--- config.mk ---
export PLATFORM = asap7
export DESIGN_NAME = audio_stats_mon_flat
export DESIGN_NICKNAME = d
export VERILOG_FILES = /design/src/rtl/audio_stats_pkg.sv /design/src/rtl/audio_stats_if.sv /design/src/rtl/audio_stats_chan.sv /design/src/rtl/audio_stats_mon.sv /design/src/flat_wrapper.sv
export SDC_FILE = /design/constraint.sdc
export NUM_CORES = 1
export LEC_CHECK = 0
export ABC_CLOCK_PERIOD_IN_PS = 380
export BUFFER_PORTS_ARGS = -buffer_cell BUFx2_ASAP7_75t_R
export CAP_MARGIN = 20
export CORE_ASPECT_RATIO = 1.5
export CORE_MARGIN = 1.5
export CORE_UTILIZATION = 35
export CORNER = BC
export CTS_BUF_LIST = BUFx16f_ASAP7_75t_R
export CTS_CLUSTER_DIAMETER = 10
export DETAILED_ROUTE_END_ITERATION = 8
export GPL_ROUTABILITY_DRIVEN = 1
export SKIP_CTS_REPAIR_TIMING = 1
export SYNTH_ARGS = -nofsm -noshare
export SYNTH_HDL_FRONTEND = slang
export SYNTH_SLANG_ARGS = --single-unit
--- constraint.sdc ---
# times in ps, capacitances in fF
create_clock -name clk -period 380 [get_ports clk]
set_input_delay 19 -clock clk [delete_from_list [all_inputs] [get_ports clk]]
set_output_delay 19 -clock clk [all_outputs]
set_load 3 [all_outputs]
--- src/rtl/audio_stats_pkg.sv ---
// audio_stats_pkg: state enum, default parameters and width helpers for audio_stats_mon (no ports)
package audio_stats_pkg;
   typedef enum logic {IDLE, ACCUM} state_t;
   localparam int DEF_NUM_CH   = 2;
   localparam int DEF_SMPL_W   = 16;
   localparam int DEF_LOG2_WIN = 10;
   function automatic int sum_w(input int smpl_w, input int log2_win);
      return smpl_w + log2_win;
   endfunction
   function automatic int xing_w(input int log2_win);
      return log2_win + 1;
   endfunction
endpackage

--- src/rtl/audio_stats_if.sv ---
// audio_stats_if: sample input and window result bundle; master drives samples, slave (monitor) returns stats; clip_out exists only with AUDIO_STATS_CLIP_EN
interface audio_stats_if
   import audio_stats_pkg::*;
#(
   parameter int NUM_CH   = DEF_NUM_CH,
   parameter int SMPL_W   = DEF_SMPL_W,
   parameter int LOG2_WIN = DEF_LOG2_WIN
);
   logic                                 smpl_vld;
   logic [NUM_CH*SMPL_W-1:0]             smpl_in;
   logic                                 clr;
   logic                                 stats_vld;
   logic [NUM_CH*SMPL_W-1:0]             max_out;
   logic [NUM_CH*SMPL_W-1:0]             min_out;
   logic [NUM_CH*SMPL_W-1:0]             avg_out;
   logic [NUM_CH*xing_w(LOG2_WIN)-1:0]   xing_out;
`ifdef AUDIO_STATS_CLIP_EN
   logic [NUM_CH-1:0]                    clip_out;
   modport master (output smpl_vld, smpl_in, clr,
                   input  stats_vld, max_out, min_out, avg_out, xing_out, clip_out);
   modport slave  (input  smpl_vld, smpl_in, clr,
                   output stats_vld, max_out, min_out, avg_out, xing_out, clip_out);
`else
   modport master (output smpl_vld, smpl_in, clr,
                   input  stats_vld, max_out, min_out, avg_out, xing_out);
   modport slave  (input  smpl_vld, smpl_in, clr,
                   output stats_vld, max_out, min_out, avg_out, xing_out);
`endif
endinterface

--- src/rtl/audio_stats_chan.sv ---
// audio_stats_chan: per-channel window max/min/mean/zero-crossing datapath
// Ports: clk, rst_n (async active-low); acc = sample accepted, first/last = window position,
// have_prev = a previous sample exists for crossing detection; smpl = signed sample;
// max_out/min_out/avg_out/xing_out = latched window results; clip_out with AUDIO_STATS_CLIP_EN
module audio_stats_chan
   import audio_stats_pkg::*;
#(
   parameter int SMPL_W   = DEF_SMPL_W,
   parameter int LOG2_WIN = DEF_LOG2_WIN
) (
   input  logic                              clk,
   input  logic                              rst_n,
   input  logic                              acc,
   input  logic                              first,
   input  logic                              last,
   input  logic                              have_prev,
   input  logic signed [SMPL_W-1:0]          smpl,
   output logic signed [SMPL_W-1:0]          max_out,
   output logic signed [SMPL_W-1:0]          min_out,
   output logic signed [SMPL_W-1:0]          avg_out,
   output logic [xing_w(LOG2_WIN)-1:0]       xing_out
`ifdef AUDIO_STATS_CLIP_EN
   ,
   output logic                              clip_out
`endif
);
   localparam int SW = sum_w(SMPL_W, LOG2_WIN);
   localparam int XW = xing_w(LOG2_WIN);
   logic signed [SMPL_W-1:0] max_r, min_r, max_nx, min_nx, avg_nx;
   logic signed [SW-1:0]     sum_r, sum_nx, smpl_ext;
   logic [XW-1:0]            xing_r, xing_nx;
   logic                     prev_sign, xing;
`ifdef AUDIO_STATS_CLIP_EN
   logic                     clip_r, clip_nx;
`endif
   // Next-window-state includes the current sample so the last sample lands in the latched result
   always_comb begin
      smpl_ext = SW'(smpl);
      xing     = have_prev && (smpl[SMPL_W-1] != prev_sign);
      max_nx   = (first || smpl > max_r) ? smpl : max_r;
      min_nx   = (first || smpl < min_r) ? smpl : min_r;
      sum_nx   = first ? smpl_ext : sum_r + smpl_ext;
      xing_nx  = (first ? '0 : xing_r) + XW'(xing);
      avg_nx   = SMPL_W'(sum_nx >>> LOG2_WIN);
`ifdef AUDIO_STATS_CLIP_EN
      clip_nx  = (!first && clip_r) || smpl == {1'b0, {(SMPL_W-1){1'b1}}}
                                    || smpl == {1'b1, {(SMPL_W-1){1'b0}}};
`endif
   end
   always_ff @(posedge clk or negedge rst_n)
      if (!rst_n) begin
         max_r     <= '0;
         min_r     <= '0;
         sum_r     <= '0;
         xing_r    <= '0;
         prev_sign <= 1'b0;
         max_out   <= '0;
         min_out   <= '0;
         avg_out   <= '0;
         xing_out  <= '0;
`ifdef AUDIO_STATS_CLIP_EN
         clip_r    <= 1'b0;
         clip_out  <= 1'b0;
`endif
      end else if (acc) begin
         max_r     <= max_nx;
         min_r     <= min_nx;
         sum_r     <= sum_nx;
         xing_r    <= xing_nx;
         prev_sign <= smpl[SMPL_W-1];
`ifdef AUDIO_STATS_CLIP_EN
         clip_r    <= clip_nx;
`endif
         if (last) begin
            max_out  <= max_nx;
            min_out  <= min_nx;
            avg_out  <= avg_nx;
            xing_out <= xing_nx;
`ifdef AUDIO_STATS_CLIP_EN
            clip_out <= clip_nx;
`endif
         end
      end
endmodule

--- src/rtl/audio_stats_mon.sv ---
// audio_stats_mon: multi-channel audio window statistics monitor (max/min/mean/zero crossings)
// Ports: clk, rst_n (async active-low); bus = audio_stats_if.slave carrying smpl_vld/smpl_in/clr
// in and stats_vld/max_out/min_out/avg_out/xing_out out; clip_out added with AUDIO_STATS_CLIP_EN
// Requires LOG2_WIN >= 1.
module audio_stats_mon
   import audio_stats_pkg::*;
#(
   parameter int NUM_CH   = DEF_NUM_CH,
   parameter int SMPL_W   = DEF_SMPL_W,
   parameter int LOG2_WIN = DEF_LOG2_WIN
) (
   input  logic          clk,
   input  logic          rst_n,
   audio_stats_if.slave  bus
);
   localparam int XW = xing_w(LOG2_WIN);
   state_t                   state, state_nx;
   logic [LOG2_WIN-1:0]      cnt;
   logic                     acc, first, last, have_prev, vld_r;
   logic [NUM_CH*SMPL_W-1:0] max_v, min_v, avg_v;
   logic [NUM_CH*XW-1:0]     xing_v;
`ifdef AUDIO_STATS_CLIP_EN
   logic [NUM_CH-1:0]        clip_v;
`endif
   assign acc       = bus.smpl_vld && !bus.clr;
   assign first     = cnt == '0;
   assign last      = &cnt;
   assign have_prev = state == ACCUM;
   always_ff @(posedge clk or negedge rst_n)
      if (!rst_n) state <= IDLE;
      else        state <= state_nx;
   always_comb begin
      state_nx = state;
      state_nx = bus.clr ? IDLE : acc ? ACCUM : state;
   end
   // clr drops the partial window silently: counter restarts and no pulse is raised
   always_ff @(posedge clk or negedge rst_n)
      if (!rst_n) begin
         cnt   <= '0;
         vld_r <= 1'b0;
      end else begin
         cnt   <= bus.clr ? '0 : acc ? cnt + LOG2_WIN'(1) : cnt;
         vld_r <= acc && last;
      end
   for (genvar k = 0; k < NUM_CH; k++) begin : g_ch
      audio_stats_chan #(.SMPL_W(SMPL_W), .LOG2_WIN(LOG2_WIN)) u_chan (
         .clk       (clk),
         .rst_n     (rst_n),
         .acc       (acc),
         .first     (first),
         .last      (last),
         .have_prev (have_prev),
         .smpl      (bus.smpl_in[k*SMPL_W +: SMPL_W]),
         .max_out   (max_v[k*SMPL_W +: SMPL_W]),
         .min_out   (min_v[k*SMPL_W +: SMPL_W]),
         .avg_out   (avg_v[k*SMPL_W +: SMPL_W]),
         .xing_out  (xing_v[k*XW +: XW])
`ifdef AUDIO_STATS_CLIP_EN
         ,
         .clip_out  (clip_v[k])
`endif
      );
   end
   assign bus.stats_vld = vld_r;
   assign bus.max_out   = max_v;
   assign bus.min_out   = min_v;
   assign bus.avg_out   = avg_v;
   assign bus.xing_out  = xing_v;
`ifdef AUDIO_STATS_CLIP_EN
   assign bus.clip_out  = clip_v;
`endif
endmodule

--- src/flat_wrapper.sv ---
// flat-port wrapper written by rule: the top's interface ports become plain ports
module audio_stats_mon_flat import audio_stats_pkg::*;
#(
   parameter int NUM_CH   = DEF_NUM_CH,
   parameter int SMPL_W   = DEF_SMPL_W,
   parameter int LOG2_WIN = DEF_LOG2_WIN
)
  (clk, rst_n, bus_smpl_vld, bus_smpl_in, bus_clr, bus_stats_vld, bus_max_out, bus_min_out, bus_avg_out, bus_xing_out);
  audio_stats_if #(.NUM_CH(NUM_CH), .SMPL_W(SMPL_W), .LOG2_WIN(LOG2_WIN)) bus_i ();
  input  logic clk;
  input  logic rst_n;
  input wire logic [$bits(bus_i.smpl_vld)-1:0] bus_smpl_vld;
  input wire logic [$bits(bus_i.smpl_in)-1:0] bus_smpl_in;
  input wire logic [$bits(bus_i.clr)-1:0] bus_clr;
  output wire logic [$bits(bus_i.stats_vld)-1:0] bus_stats_vld;
  output wire logic [$bits(bus_i.max_out)-1:0] bus_max_out;
  output wire logic [$bits(bus_i.min_out)-1:0] bus_min_out;
  output wire logic [$bits(bus_i.avg_out)-1:0] bus_avg_out;
  output wire logic [$bits(bus_i.xing_out)-1:0] bus_xing_out;
  assign bus_i.smpl_vld = bus_smpl_vld;
  assign bus_i.smpl_in = bus_smpl_in;
  assign bus_i.clr = bus_clr;
  assign bus_stats_vld = bus_i.stats_vld;
  assign bus_max_out = bus_i.max_out;
  assign bus_min_out = bus_i.min_out;
  assign bus_avg_out = bus_i.avg_out;
  assign bus_xing_out = bus_i.xing_out;
  audio_stats_mon #(.NUM_CH(NUM_CH), .SMPL_W(SMPL_W), .LOG2_WIN(LOG2_WIN)) u_core (.clk(clk), .rst_n(rst_n), .bus(bus_i));
endmodule
; Word level (Yosys, flattened, before mapping)
; Index checks and enable logic that the tools add are counted.
[word_totals]
inputBits = 36
ff_bits = 270
word_cells = 57
[op_classes]
n_mux = 12
magnitude_cmp = 4
n_reduce_logical = 13
n_eq_ne = 2
addsub = 5
[ops]
columns = op, count
row1 = 2-to-1 mux 16 bit, 4
row2 = adder 26 x 16 -> 26 bit, 2
row3 = 2-to-1 mux 26 bit, 2
row4 = > comparator 16 bit, 2
row5 = less-than comparator 16 bit, 2
row6 = adder 11 x 1 -> 11 bit, 2
row7 = 2-to-1 mux 11 bit, 2
row8 = 2-to-1 mux 10 bit, 2
row9 = AND reduction 11 bit, 1
row10 = adder 10 x 1 -> 10 bit (second input constant), 1
row11 = logical NOT 10 bit, 1
row12 = AND reduction 10 bit, 1
row13 = logical AND 1 bit, 4
row14 = logical OR 1 bit, 4
row15 = 2-to-1 mux 1 bit, 2
row16 = != test 1 bit, 2
row17 = nonzero test 2 bit, 1
row18 = logical NOT 1 bit, 1

; Longest topological paths before layout
[depth]
word_depth = 4
depth_mapped = 13
ltp_nobuf = 12

; Modules after synthesis
; A second synthesis with hierarchy kept.
[unflattened]
hier_cells = 2266
area_unflattened_um2 = 298.788
[modules_own_cells]
columns = mod, instances, seq_area_each_um2, cells_each, area_each_um2
row1 = audio_stats_chan, 2, 48.901, 1105, 144.896
row2 = audio_stats_mon, 1, 4.549, 56, 8.996

; Least setup slack after synthesis
; Ideal clock, no wire load.
[synth_path]
path_type = reg-to-reg
from = reg u_core.g_ch[1].u_chan.sum_r[0]
to = reg u_core.g_ch[1].u_chan.avg_out[4]
path_stages_with_launch = 14
synth_period_minus_slack_ps = 329.1
setup_time_ps = 5.9
slack_ps = 50.9
arrival_ps = 323.1
cell_sequence = DFFASRHQNx1 > INVx1 > AND2x2 > FAx1 > INVx1 > MAJx2 > MAJx2 > AO21x1 > AO32x1 > BUFx2 > OA22x2 > XNOR2x2 > OR4x1 > OA211x2
[synth_between]
elab_chain_len = 2
[synth_lines]
columns = item, line
row1 = "start, declared", audio_stats_chan.sv:30  ; logic signed [SW-1:0] sum_r, sum_nx, smpl_ext;
row2 = "start signal, assigned", audio_stats_chan.sv:68  ; sum_r <= sum_nx;
row3 = adder 26 x 16 -> 26 bit, audio_stats_chan.sv:42  ; sum_nx = first ? smpl_ext : sum_r + smpl_ext;
row4 = 2-to-1 mux 26 bit, audio_stats_chan.sv:42
row5 = "end signal, assigned", audio_stats_chan.sv:77  ; avg_out <= avg_nx;
row6 = "end, declared", audio_stats_chan.sv:20  ; output logic signed [SMPL_W-1:0] avg_out,
; Every way passes these cells.
; A chain may end at the register's enable or synchronous reset.

; Final worst setup path
[layout_path]
from = reg u_core.g_ch[0].u_chan.sum_r[0]
to = reg u_core.g_ch[0].u_chan.sum_r[22]
[layout_between]
elab_chain_len = 2
[layout_lines]
columns = item, line
row1 = "start, declared", audio_stats_chan.sv:30
row2 = "start signal, assigned", audio_stats_chan.sv:68
row3 = adder 26 x 16 -> 26 bit, audio_stats_chan.sv:42
row4 = 2-to-1 mux 26 bit, audio_stats_chan.sv:42
; Every way passes these cells.

==> metrics.csv <==
stage,metric,value,unit
status,outcome,finished clean,
worst_setup_path,Critical Path End Type,flip-flop,
synth,area share of the largest cell type after synthesis,0.3529,
synth,commonest cells in the netlist,"DFFASRHQNx1, INVx1, AO21x1",
worst_hold_path,Worst Hold Depth,3,
floorplan,Die Y,38.26,um
synth,Synth cell types,46,
grt,pin count of the biggest net entering global routing,84,
worst_setup_path,crit-path max cell delay,46,ps
layout,antenna fix cells,0,
synth,post-synth top area cell,DFFASRHQNx1,
detailed_routing,routed vias/inst,7.702,
floorplan,Die ar.,1014,um2
layout,cell area after layout,323.6,um2
grt,first-pass GRT wire length,11040,um
floorplan,Ports,155,
clocking,Clock Latency Late Sink,62,ps
worst_setup_path,worst path cell trace,INVx1 -> AND2x2 -> FAx1 -> INVx1 -> MAJx2 -> AO21x1 -> AO21x1 -> AO21x1 -> OA21x2 -> OR4x1 -> XNOR2x2 -> OA21x2,
clocking,CTS clock-pin slew for the worst setup and hold paths,16,ps
worst_setup_path,reg-to-reg critical path endpoint,u_core.g_ch[0].u_chan.sum_r[22],
worst_hold_path,min-delay src,bus_smpl_in[21],
placement,Detailed Place HPWL,5322,um
synth,"FF+latch count, synth",270,
timing,Max-slew headroom,0.4210,
grt,global-route usage over all layers,0.08325,
worst_setup_path,Critical Path Most Common Cell,AO21x1,
floorplan,Initial Utilization,0.3518,
worst_setup_path,dominant delay contributor by cell family on the critical path,compound AO/OA/AOI/OAI gates,
timing,endpoints failing setup,0,
placement,IO Port Bufs,154,
pwr,pwr dens,12970,nW/um2
synth,yosys warns,1,
worst_setup_path,"Max FO, Critical Path",7,
placement,Place WS,45.74,ps
worst_setup_path,CP startpoint,u_core.g_ch[0].u_chan.sum_r[0],
timing,max-slew violations,0,
pwr,Total Power,4196,uW
worst_hold_path,Hold Path Class,in -> reg,
placement,placed instance area,312.2,um2
floorplan,site row count,130,
clocking,CTS tree,done,
synth,syn_area_per_cell,0.1300,um2
layout,proportion of layout cells with a drive suffix above 1,0.3119,
worst_setup_path,crit path launch type,flip-flop,
detailed_routing,vias post-DR,22052,
floorplan,core area,824.5,um2
timing,period utilisation layout,0.9060,
timing,Achievable Freq,2905,MHz
synth,fraction of registers with async set/reset,1.000,
worst_setup_path,worst r2r src,u_core.g_ch[0].u_chan.sum_r[0],
layout,nets,2629,
timing,setup ws final,35.71,ps
detailed_routing,Routed WL,7311,um
worst_setup_path,"setup slack, reg-to-reg",36,ps
synth,register area share after synthesis,0.3529,
detailed_routing,DR DRC count,0,
clocking,CTS Sinks,270,
detailed_routing,detailed-router iteration count before antenna repair,4,
placement,Final GP Congestion,0.5902,
job,MaxCap Viol Count,0,
detailed_routing,DR WL/cell,2.554,um
clocking,Root Driver,BUFx16f,
timing,post-layout min period,344.3,ps
synth,Synth Flop Type,DFFASRHQNx1,
timing,worst slew pin tran,185.3,ps
worst_setup_path,buffers and inverters on the worst path,2,
clocking,H-tree depth,1,
detailed_routing,WL M3,4092,um
timing,WHS,0.3196,ps
detailed_routing,M4 WL,502,um
synth,most common cell in the netlist,DFFASRHQNx1,
detailed_routing,DRT iter0 DRCs,446,
timing,Final Skew,8.576,ps
worst_setup_path,"Arr. time, crit path",385,ps
pwr,Max VDD drop,4.009,mV
worst_hold_path,Worst Hold Path EP,u_core.g_ch[1].u_chan.max_r[5],
synth,ranking of synthesized cells by area,"DFFASRHQNx1, AO21x1, AOI21x1",
synth,Cells after Synth,2231,
grt,grt ovf,0,
grt,number of global-route vias before repair,19937,
timing,final hold vios,0,
pwr,static leakage,0.1833,uW
layout,Area Overhead vs Synth,11.57,%
timing,total negative setup slack,0,ps
clocking,Max clock buf depth,3,
timing,RSZ-0062 raised after global routing,no,
worst_setup_path,worst-case reg-to-reg path depth,12,
worst_setup_path,Crit-path slowest cell,DFFASRHQNx1,
worst_setup_path,Critical Path RT,421,ps
floorplan,Die Span X,26.50,um
detailed_routing,M2 Wirelength,2539,um
clocking,Num CTS Buffers,18,
worst_setup_path,critical path class,reg -> reg,
synth,"Cell Area, Synth",290.0,um2
detailed_routing,antenna-violating nets left,0,
[worst max path at each step]
stage                                              endpoint  cells after the start
after floorplan            u_core.g_ch[1].u_chan.avg_out[4]                     13
after global placement      u_core.g_ch[0].u_chan.sum_r[22]                     12
after detailed placement  u_core.g_ch[0].u_chan.avg_out[12]                     12
after CTS                   u_core.g_ch[0].u_chan.sum_r[22]                     12
after global routing        u_core.g_ch[0].u_chan.sum_r[22]                     12
final                       u_core.g_ch[0].u_chan.sum_r[22]                     12
[cells by family after synthesis]
logic type / share of synthesized area
DFF: 0.3529
AOI/OAI and AO/OA: 0.2783
other: 0.0001508
buffers and inverters: 0.08123
xor gates and xnor gates: 0.05208
adders and majority gates: 0.01272
and+or+nand+nor: 0.2226
[registers in the layout (all words and copies together) (netlist names)]
name and count:
u_core.cnt 10, u_core.g_ch.u_chan.avg_out 32, u_core.g_ch.u_chan.max_out 32, u_core.g_ch.u_chan.min_out 32, u_core.g_ch.u_chan.xing_out 22, u_core.g_ch.u_chan.min_r 32
u_core.g_ch.u_chan.prev_sign 2, u_core.g_ch.u_chan.sum_r 52, u_core.have_prev 1, u_core.bus.stats_vld 1, u_core.g_ch.u_chan.max_r 32, u_core.g_ch.u_chan.xing_r 22
[routing by layer]
metal	part of all wire	vias up	track usage
M6	0	0	0
M5	0.024	0	0.01689
M2	0.35	12669	0.1739
M3	0.56	1115	0.1955
M4	0.069	122	0.01211
M1	-	8146	-
M7	0	-	0
[per-stage QoR]
step / util / std cells
6_report: 0.3925 / 2863
3_3_place_gp: 0.3787 / 2783
2_1_floorplan: - / 2500
3_5_place_dp: 0.3787 / 2783
4_1_cts: 0.3882 / 2815
5_1_grt: 0.3925 / 2863
[placed cells by master (no fill, tap or decap), types with 42 or more instances in the layout]
cell / count
INVx1: 246
AO21x1: 201
OAI21x1: 53
DFFASRHQNx1: 270
OR3x1: 71
AND2x2: 119
OA21x2: 101
BUFx2: 201
NAND2x1: 154
OA211x2: 117
OR2x2: 48
XNOR2x2: 61
AOI21x1: 119
AND3x1: 83
NOR2x1: 109
TIEHIx1: 270
AND4x1: 42
[layout make-up]
class	instances	area (um2)
Clock buffer	18	5.774
Tap cell	260	7.582
Fill cell	4020	500.9
Tie cell	270	11.81
Inverter	247	10.83
Sequential cell	270	102.4
Timing Repair Buffer	242	18.91
Multi-Input combinational cell	1542	164.2
Clock inverter	14	2.129
[worst register-to-register path, stage delays in order (launching register included)]
cell	delay [ps]
DFFASRHQNx1	46
INVx1	10
AND2x2	18
FAx1	28
INVx1	17
MAJx2	26
AO21x1	24
AO21x1	37
AO21x1	30
OA21x2	20
OR4x1	28
XNOR2x2	25
OA21x2	15
[report_power, final]
group | internal (uW) | switching, uW | leakage [uW]
clock | 459 | 449 | 0.00694
combinational | 911 | 943 | 0.144
sequential | 1130 | 303 | 0.0319
total | 2500 | 1700 | 0.183
Power figures use the tool's default switching activity.
